**config.mk**
```make
export PLATFORM = ihp-sg13g2
export DESIGN_NAME = clause_array_unloader
export DESIGN_NICKNAME = d
export VERILOG_FILES = /design/src/rtl/clause_array_unloader.sv
export SDC_FILE = /design/constraint.sdc
export NUM_CORES = 1
export LEC_CHECK = 0
export BUFFER_PORTS_ARGS = -buffer_cell sg13g2_buf_2
export CAP_MARGIN = 10
export CORE_MARGIN = 30
export CORE_UTILIZATION = 46
export DETAILED_ROUTE_END_ITERATION = 16
export HOLD_SLACK_MARGIN = 0.15
export PLACE_DENSITY_LB_ADDON = 0.25
export SETUP_SLACK_MARGIN = 0.4
export SLEW_MARGIN = 20
export SYNTH_ARGS = -nofsm -noshare
export SYNTH_HDL_FRONTEND = slang
export SYNTH_SLANG_ARGS = --single-unit
```
**constraint.sdc**
```tcl
create_clock -name clk -period 0.9 [get_ports clk]
set_input_delay 0.225 -clock clk [delete_from_list [all_inputs] [get_ports clk]]
set_output_delay 0.225 -clock clk [all_outputs]
set_load 0.05 [all_outputs]
```
**src/rtl/clause_array_unloader.sv**
```systemverilog
// clause_array_unloader: walks every slot of a clause_array, skips empty
// slots (length 0) and streams each non-empty clause out over a
// valid/ready handshake, then pulses done_o.
module clause_array_unloader #(
   parameter int NUM_CLAUSES = 8,
   parameter int NUM_VARS    = 8,
   parameter int WIDTH_C_LEN = 4,
   localparam int IW         = $clog2(NUM_CLAUSES),
   localparam int CW         = IW + 1
) (
   input  logic                     clk,
   input  logic                     rst,
   input  logic                     start_i,
   output logic                     busy_o,
   output logic                     done_o,
   output logic [NUM_CLAUSES-1:0]   rd_o,
   input  logic [NUM_VARS*3-1:0]    var_value_i,
   input  logic [WIDTH_C_LEN:0]     clause_len_i,
   output logic                     out_valid_o,
   input  logic                     out_ready_i,
   output logic [IW-1:0]            out_index_o,
   output logic [NUM_VARS*3-1:0]    out_var_value_o,
   output logic [WIDTH_C_LEN:0]     out_clause_len_o,
   output logic [CW-1:0]            count_o
);

   typedef enum logic [1:0] {IDLE, SEL, OUT, DONE} state_t;

   state_t        state;
   logic [IW-1:0] idx;
   logic          last;
   logic [IW-1:0] idx_nxt;

   // one-hot read select for a given slot
   function automatic logic [NUM_CLAUSES-1:0] sel(input logic [IW-1:0] i);
      logic [NUM_CLAUSES-1:0] one;
      one = {{(NUM_CLAUSES-1){1'b0}}, 1'b1};
      return one << i;
   endfunction

   assign last    = (idx == IW'(NUM_CLAUSES - 1));
   assign idx_nxt = idx + IW'(1);

   // control FSM; all outputs are registered alongside the state
   always_ff @(posedge clk or negedge rst) begin
      if (!rst) begin
         state            <= IDLE;
         idx              <= '0;
         busy_o           <= 1'b0;
         done_o           <= 1'b0;
         rd_o             <= '0;
         out_valid_o      <= 1'b0;
         out_index_o      <= '0;
         out_var_value_o  <= '0;
         out_clause_len_o <= '0;
         count_o          <= '0;
      end else begin
         case (state)
            IDLE: begin
               if (start_i) begin
                  idx     <= '0;
                  count_o <= '0;
                  busy_o  <= 1'b1;
                  rd_o    <= sel('0);
                  state   <= SEL;
               end
            end
            SEL: begin
               if (clause_len_i != '0) begin
                  out_index_o      <= idx;
                  out_var_value_o  <= var_value_i;
                  out_clause_len_o <= clause_len_i;
                  out_valid_o      <= 1'b1;
                  rd_o             <= '0;
                  state            <= OUT;
               end else if (last) begin
                  // empty final slot: nothing left to present
                  rd_o   <= '0;
                  done_o <= 1'b1;
                  state  <= DONE;
               end else begin
                  idx   <= idx_nxt;
                  rd_o  <= sel(idx_nxt);
               end
            end
            OUT: begin
               // out_* hold until the downstream accepts
               if (out_ready_i) begin
                  count_o     <= count_o + CW'(1);
                  out_valid_o <= 1'b0;
                  if (last) begin
                     done_o <= 1'b1;
                     state  <= DONE;
                  end else begin
                     idx   <= idx_nxt;
                     rd_o  <= sel(idx_nxt);
                     state <= SEL;
                  end
               end
            end
            DONE: begin
               done_o <= 1'b0;
               busy_o <= 1'b0;
               state  <= IDLE;
            end
            default: state <= IDLE;
         endcase
      end
   end

endmodule
```
==> flow_summary.ini, run 1 <==
[worst_setup_path]
worstPathRequired_ns = 1.00
r2r_slack_ns = -0.008
endpoint_kind = register
critPathLaunchType = input port
r2r_start = state[0]$_DFFE_PN0P_
arrival_ns = 1.01
endpoint = rd_o[7]$_DFFE_PN0P_
reg2reg_to = rd_o[7]$_DFFE_PN0P_
critPathKind = input port to register
worstPathMaxFanout = 3
reg2regPathDepth = 5
cp-startpoint = clause_len_i[2]

[place]
dp_hpwl_mm = 7.23
dp_slack_ns = -0.233
gp_congestion = 0.573
io_buffers = 79

[finish]
layout.nets = 393
synthToLayoutAreaGrowth_pct = 64.0
n_antenna_cell = 0
drive_above_1_share_pct = 50.4

[synthesis]
syn_inst = 179
synthFlopType = dfrbpq_1
avgSynthCellArea_um2 = 22.9
yosys_warnings = 1
ys_ff_latch = 52
synth_cell_types = 27
synth_area_um2 = 4100
seq_area_frac_synth_pct = 62.2
syn_nets = 212

[floorplanning]
coreArea_um2 = 8530
boundaryPins = 80
taps = 0
fp-row-count = 24
die_width_um = 154
die_area_um2 = 23800
die_y_um = 154
initial_core_util_pct = 48.0

[sta]
drv_slew = 0
drv_fanout = 0
rsz0062_at_grt = yes
max_freq_mhz = 1100
min_period_ns = 0.908
setup_tns_ns = -0.0135
timing_hold_violations_final = 0
worstMarginPinSlew_ns = 0.216
fin_crit_sh_pct = 101
setup_viol = 4
relSlewSlack_pct = 91.4
fin_ws_ns = -0.00774
skew_ns = 0.00920

[grt]
grt_pass1_vias = 2067
grt.overflow.total = 0
antenna_found_initial = 0
grt_max_degree = 9
grt_usage_pct = 5.73
grt_pass1_wl_mm = 14.8

[routing]
num_vias = 1992
first_pass_iters = 4
wl_mm = 10.4
ant_nets = 0
drc_errors = 0
wl_per_cell_um = 28.7
dr.first_iter.drc_count = 109
via_per_inst = 5.49

[run]
cap_violations = 0

[power]
seqPwrFrac_pct = 42.6
leakagePower_nw = 194
total_power_mw = 11.9
pwr-share-clk_pct = 7.6
power.switching_mw = 3.69
peakVddDrop_v = 0.0141
combPwrFrac_pct = 49.8
p_int_mw = 8.22
swShare_pct = 31.0
power_density_nw_per_um2 = 1770

[worst_hold_path]
hold_depth = 2
hp-class = input port to register
hold_start = var_value_i[9]

[outcome]
outcome = complete, but fails checks
violations = negative setup slack

[cts]
cts_max_path_buffers = 2
clk_pin_slew_ns = 0.05
htree_levels = 3
cts_tree = built
holdBufCountCts = 0
insertion_delay_ns = 0.24
cts-root-buf = buf_4
cts_buffers = 9
cts.sinks = 52
==> area by class of cell <==
type	count	area [um2]
clock inverters	4	21.8
fillers	308	1820
multi-input cells	114	1410
repair buffers	177	2460
inverters	6	45.4
clock buffers	10	138
flip-flops and latches	52	2640
==> cells in the final DEF, fill, tap and decap left out <==
cell	instances
inv_8	1
buf_2	41
buf_4	15
inv_1	9
buf_8	60
a221oi_1	1
a22oi_1	3
nand2_1	9
or2_1	1
or4_1	1
nor2_1	5
nor2_2	2
a21oi_1	4
nor3_1	2
nor4_1	1
nand2_2	2
nor4_2	2
nand2b_1	4
a21o_1	2
o21ai_1	20
nand2b_2	3
buf_1	69
nor2b_2	1
dfrbpq_2	52
nand3_1	13
buf_16	2
nand3b_1	2
mux2_1	34
a21oi_2	2
==> routing by layer <==
layer	track usage (%)	vias up	wire length, um
Metal4	0.152	0	199
Metal5	0	-	0
Metal1	-	1046	-
Metal2	14.6	915	5950
Metal3	8.81	31	4280
==> state kept, by name (all words and copies together) (netlist names) <==
name and flops:
out_var_value_o 24, rd_o 8, out_clause_len_o 5, count_o 4, idx 3, out_index_o 3
state 2, busy_o 1, done_o 1, out_valid_o 1
==> metrics by stage <==
step                      util [%]  hold slack, ns  instance area (um2)  instances
after floorplan                  -           0.293                 4230        179
after global placement        61.4           0.280                 5240        294
after detailed placement      61.4           0.284                 5240        294
after CTS                     76.9           0.171                 6560        347
after global routing          78.7           0.154                 6720        363
final                         78.7           0.180                 6720        363
==> cells by family (layout without fill, tap and decap cells) <==
| group | count (synthesis) | in the layout | synth area share [%] |
|---|---|---|---|
| AO/OA/AOI/OAI | 32 | 32 | 7.53 |
| buffers and inverters | 13 | 197 | 3.90 |
| flip-flops | 52 | 52 | 62.2 |
| multiplexers | 34 | 34 | 15.1 |
| AND/OR/NAND/NOR | 48 | 48 | 11.3 |
==> repair_timing <==
| item | CTS | global route |
|---|---|---|
| pin swaps | 12 | 12 |
| setup endpoints to repair | 129 | 99 |
| setup buffers | 39 | 16 |
| resized for setup | 119 | 5 |
==> cell usage after synthesis (2+ instances only) <==
library cell / n / area (um2)
nand3b_1: 2 / 25.4
a21o_1: 2 / 25.4
mux2_1: 34 / 617
nand2b_1: 5 / 45.4
buf_8: 4 / 94.3
nor3_1: 2 / 18.1
nand2b_2: 2 / 29.0
o21ai_1: 20 / 181
a21oi_1: 6 / 54.4
nor4_2: 2 / 43.5
nor2_1: 6 / 43.5
inv_1: 5 / 27.2
nand3_1: 13 / 118
dfrbpq_1: 52 / 2550
a22oi_1: 3 / 32.5
nand2_1: 10 / 72.6
==> worst min path at each step <==
stage | to | slack [ns]
floorplan | idx[2]$_DFFE_PN0P_ | 0.29
global placement | rd_o[6]$_DFFE_PN0P_ | 0.28
detailed placement | rd_o[2]$_DFFE_PN0P_ | 0.28
CTS | out_var_value_o[10]$_DFFE_PN0P_ | 0.17
global route | out_var_value_o[2]$_DFFE_PN0P_ | 0.15
finish | out_var_value_o[9]$_DFFE_PN0P_ | 0.18
==> critical path, cell delays in order <==
cell and delay [ns]:
buf_2 0.07, or4_1 0.24, nor4_2 0.19, o21ai_1 0.17, o21ai_1 0.11
==> power groups by stage <==
stage	Clock [mW]	Sequential, mW	Combinational [mW]
floorplan	0	6.30	1.48
global placement	0	4.96	3.97
detailed placement	0	4.98	3.99
CTS	0.916	5.06	5.77
global route	1.01	5.12	6.23
finish	0.902	5.07	5.93
Note: power is estimated with default switching activity, not from simulation.
==> run 2, diff against run 1 <==
Settings changed: ABC_AREA set to 1.
==> flow_summary.ini, run 2 <==
[power]
peakVddDrop_v = 0.0141
seqPwrFrac_pct = 41.0
pwr-share-clk_pct = 7.5
power.switching_mw = 3.98
leakagePower_nw = 181
total_power_mw = 12.4
power_density_nw_per_um2 = 1760
swShare_pct = 32.2
combPwrFrac_pct = 51.6
p_int_mw = 8.38

[worst_setup_path]
endpoint = out_clause_len_o[4]$_DFFE_PN0P_
arrival_ns = 1.04
cp-startpoint = state[0]$_DFFE_PN0P_
reg2regPathDepth = 7
critPathLaunchType = register
r2r_slack_ns = -0.02
r2r_start = state[0]$_DFFE_PN0P_
reg2reg_to = out_clause_len_o[4]$_DFFE_PN0P_
worstPathMaxFanout = 6
endpoint_kind = register
worstPathRequired_ns = 1.02
critPathKind = register to register

[place]
io_buffers = 79
dp_hpwl_mm = 7.32
gp_congestion = 0.550
dpl_cell_area_um2 = 5380

[cts]
clk_pin_slew_ns = 0.05
holdBufCountCts = 0
cts_max_path_buffers = 2
cts.sinks = 52
cts_buffers = 9
htree_levels = 3
cts_tree = built
cts-root-buf = buf_4
insertion_delay_ns = 0.24

[floorplanning]
initial_core_util_pct = 48.2
coreArea_um2 = 8490
taps = 0
boundaryPins = 80
fp-row-count = 24
die_area_um2 = 23800
die_width_um = 154
die_y_um = 154

[routing]
route.metal4.wl_um = 219
wl_mm = 11.1
via_per_inst = 5.26
num_vias = 2092
first_pass_iters = 4
drc_errors = 0
wl_per_cell_um = 27.9
metal2Wirelength_mm = 6.60
ant_nets = 0
dr.first_iter.drc_count = 130
detailroute.wirelength.metal3_mm = 4.27

[synthesis]
ys_ff_latch = 52
yosys-top-cells-area = dfrbpq_1, mux2_1, nand2_1, inv_1, nand3_1
synth_top_area_share_pct = 62.3
yosys_warnings = 1
synth_area_leader_cell = dfrbpq_1
seq_area_frac_synth_pct = 62.3
syn_nets = 240
synth_cell_types = 17
syn_inst = 207
synth_area_um2 = 4090
yosysMostFrequentCell = nand2_1
synth_common_cells = nand2_1, dfrbpq_1, mux2_1
synthFlopType = dfrbpq_1
avgSynthCellArea_um2 = 19.8

[sta]
max_freq_mhz = 1090
drv_slew = 0
fin_crit_sh_pct = 102
setup_tns_ns = -0.0275
fin_ws_ns = -0.0155
min_period_ns = 0.916
relSlewSlack_pct = 93.3
drv_fanout = 0
timing_hold_violations_final = 0
rsz0062_at_grt = yes
skew_ns = 0.00833
setup_viol = 5
worstMarginPinSlew_ns = 0.168

[finish]
n_antenna_cell = 0
final_common_cell = buf_1
largest_registers = out_var_value_o (24), rd_o (8), out_clause_len_o (5)
largest-register = out_var_value_o
layout.nets = 428
layout_common_cells = buf_1, buf_8, dfrbpq_2, buf_2, nand2_1
drive_above_1_share_pct = 52.5
fin_area_um2 = 7020
synthToLayoutAreaGrowth_pct = 71.6
largest_reg_flops = 24
n_fill_cell = 272

[grt]
antenna_found_initial = 0
grt.overflow.total = 0
grt_max_degree = 9
grt_pass1_wl_mm = 15.7
grt_pass1_vias = 2066
grt_usage_pct = 6.19

[worst_hold_path]
hold_start = var_value_i[14]
hp-class = input port to register

[run]
cap_violations = 0

[outcome]
violations = negative setup slack
outcome = complete, but fails checks
run 2: cell types whose count changed in the layout (fill, tap and decap cells not counted), moves of 5 or more:
cell     delta
nand2_1    +23
nand2_2    +23
o21ai_1    -14
inv_1      +11
buf_1       +6
buf_2       -5
buf_8       +5
mux2_1      -5
run 2: power groups by stage:
stage / Combinational, mW / Clock (mW) / Sequential (mW)
2_1_floorplan: 1.50 / 0 / 6.27
3_3_place_gp: 4.00 / 0 / 4.92
3_5_place_dp: 4.05 / 0 / 4.95
4_1_cts: 6.02 / 0.919 / 5.04
5_1_grt: 6.69 / 1.02 / 5.11
6_report: 6.37 / 0.923 / 5.06
run 2: worst max-delay path: stages (launching register included):
cell,delay (ns)
dfrbpq_2,0.22
inv_4,0.03
nor2_2,0.08
nand2_2,0.08
buf_8,0.12
buf_8,0.08
buf_1,0.06
mux2_1,0.12
run 2: cells by family after synthesis:
kind of cell / count (synthesis) / synth area share (%)
flops: 52 / 62.3
mux: 29 / 12.9
compound gates: 15 / 3.33
buf+inv: 26 / 5.06
simple gates: 85 / 16.5
run 2: worst min-delay path by stage:
stage | endpoint | slack, ns | cells past startpoint
2_1_floorplan | idx[2]$_DFFE_PN0P_ | 0.30 | 2
3_3_place_gp | out_index_o[1]$_DFFE_PN0P_ | 0.28 | 2
3_5_place_dp | rd_o[5]$_DFFE_PN0P_ | 0.28 | 2
4_1_cts | out_var_value_o[1]$_DFFE_PN0P_ | 0.17 | 2
5_1_grt | out_var_value_o[14]$_DFFE_PN0P_ | 0.15 | 2
6_report | out_var_value_o[14]$_DFFE_PN0P_ | 0.17 | 2
run 2: layout make-up:
type | instances | area, um2 | share of cell area, %
clock buffers | 10 | 138 | 1.96
clock inverters | 4 | 21.8 | 0.310
inverters | 22 | 149 | 2.12
multi-input cells | 129 | 1460 | 20.8
flip-flops and latches | 52 | 2640 | 37.6
repair buffers | 181 | 2610 | 37.2
run 2: repair_timing:
action / in CTS / in global routing
pin swaps: 13 / 4
gates resized for setup: 133 / 8
endpoints found under the setup margin: 99 / 99
setup buffers: 46 / 12
hold endpoints to repair: 0 / 2
run 2: metrics by stage:
| step | cells | setup slack (ns) | hold WS [ns] | utilization [%] |
|---|---|---|---|---|
| floorplan | 207 | 0.0140 | 0.295 | - |
| finish | 398 | -0.0155 | 0.171 | 82.6 |
| detailed placement | 326 | -0.171 | 0.280 | 63.4 |
| global placement | 326 | -0.150 | 0.278 | 63.4 |
| CTS | 386 | 0.00667 | 0.168 | 80.8 |
| global route | 398 | -0.0837 | 0.146 | 82.6 |
run 2: metal layers:
metal   up-vias  track usage (%)  part of all wire, %
Metal2      944             17.3                   59
Metal1     1098                -                    -
Metal4        0                0                  2.0
Metal3       50             8.51                   39
Metal5        -                0                    0
==> run 3, diff against run 2 <==
Clock period 0.9 ns to 0.8 ns, I/O delays scaled along.
==> flow_summary.ini, run 3 (synthesized netlist as in run 2, its figures left out) <==
[outcome]
outcome = complete, but fails checks
violations = negative setup slack

[worst_setup_path]
endpoint_kind = register
arrival_ns = 1.07
critPathKind = register to register
worstPathMaxFanout = 5
worstPathRequired_ns = 0.92
critPathLaunchType = register

[routing]
wl_mm = 11.1
ant_nets = 0
drc_errors = 0
wl_per_cell_um = 27.8
first_pass_iters = 5
via_per_inst = 5.22
dr.first_iter.drc_count = 120
num_vias = 2082

[floorplanning]
die_y_um = 154
fp-row-count = 24
die_width_um = 154
taps = 0
initial_core_util_pct = 48.2
boundaryPins = 80
coreArea_um2 = 8490
die_area_um2 = 23800

[grt]
grt.overflow.total = 0
grt_pass1_wl_mm = 15.5
grt_usage_pct = 5.96
antenna_found_initial = 0
grt_max_degree = 9
grt_pass1_vias = 2157

[worst_hold_path]
hp-class = input port to register

[cts]
cts_tree = built
htree_levels = 3
insertion_delay_ns = 0.23
cts_buffers = 9
cts.sinks = 52
cts-root-buf = buf_4
cts_max_path_buffers = 2
clk_pin_slew_ns = 0.05

[sta]
relSlewSlack_pct = 94.3
min_period_ns = 0.952
hold_slack_ns = 0.159
setup_viol = 51
worstMarginPinSlew_ns = 0.143
max_freq_mhz = 1050
drv_fanout = 0
drv_slew = 0
timing_hold_violations_final = 0
fin_ws_ns = -0.152
rsz0062_at_grt = yes
fin_crit_sh_pct = 119
skew_ns = 0.00821

[finish]
n_antenna_cell = 0
layout_common_cells = buf_1, buf_8, dfrbpq_2, buf_2, nand2_2
fin_util_pct = 82.6
layout.nets = 428
largest_reg_flops = 24
largest-register = out_var_value_o
largest_registers = out_var_value_o (24), rd_o (8), out_clause_len_o (5)
synthToLayoutAreaGrowth_pct = 71.6
drive_above_1_share_pct = 53.9
final_common_cell = buf_1

[power]
power_density_nw_per_um2 = 1970
leakagePower_nw = 180
peakVddDrop_v = 0.0147

[run]
cap_violations = 0

[place]
io_buffers = 79
dp_hpwl_mm = 7.65
gp_congestion = 0.532
## run 3: final cells by class
class                           count  area (um2)
Multi-Input combinational cell    129        1500
Timing Repair Buffer              181        2570
Fill cell                         272        1480
Clock inverter                      4        21.8
Sequential cell                    52        2640
Inverter                           22         138
Clock buffer                       11         145
## run 3: path summary, 6_finish.rpt
path	startpoint	end	slack [ns]	depth (start not counted)
worst max-delay path	state[0]$_DFFE_PN0P_	idx[1]$_DFFE_PN0P_	-0.15	8
worst min-delay path	var_value_i[0]	out_var_value_o[0]$_DFFE_PN0P_	0.16	2
worst max register to register	state[0]$_DFFE_PN0P_	idx[1]$_DFFE_PN0P_	-0.15	8
worst min register to register	out_var_value_o[16]$_DFFE_PN0P_	out_var_value_o[16]$_DFFE_PN0P_	0.34	1
max in group asynchronous	rst	out_index_o[2]$_DFFE_PN0P_	0.40	3
min in group asynchronous	rst	state[0]$_DFFE_PN0P_	0.25	2
## run 3: through the flow
| step | setup WS [ns] | setup TNS [ns] | cells | instance area (um2) | power, mW |
|---|---|---|---|---|---|
| 3_3_place_gp | -0.204 | -6.93 | 332 | 5360 | 10.1 |
| 3_5_place_dp | -0.238 | -8.79 | 332 | 5360 | 10.2 |
| 2_1_floorplan | -0.0610 | -1.75 | 207 | 4280 | 8.75 |
| 5_1_grt | -0.216 | -7.32 | 399 | 7020 | 14.4 |
| 4_1_cts | -0.107 | -3.85 | 382 | 6770 | 13.4 |
| 6_report | -0.152 | -5.24 | 399 | 7020 | 13.9 |
## run 3: repair_timing
item                                   CTS  global route
pin swaps                                9            20
endpoints found under the hold margin    4            10
setup endpoints to repair              126            99
resized for setup                      135            18
setup buffers                           35            17
## run 3: metal layers
metal | wire, um | track usage, %
Metal5 | 7 | 0
Metal4 | 356 | 0
Metal3 | 4130 | 8.29
Metal2 | 6580 | 16.5
## run 3: power by group
group          total [mW]  switching (mW)  internal, mW
clock                1.02           0.565         0.458
combinational        7.14            3.33          3.81
sequential           5.69           0.563          5.13
## run 3: critical path, stage by stage, from the launching register on
cell	delay (ns)
dfrbpq_2	0.22
buf_2	0.09
nor2_2	0.10
nand2_2	0.11
nand2_2	0.06
nand2_2	0.08
nand2_2	0.07
nand2_1	0.06
nand2_1	0.04
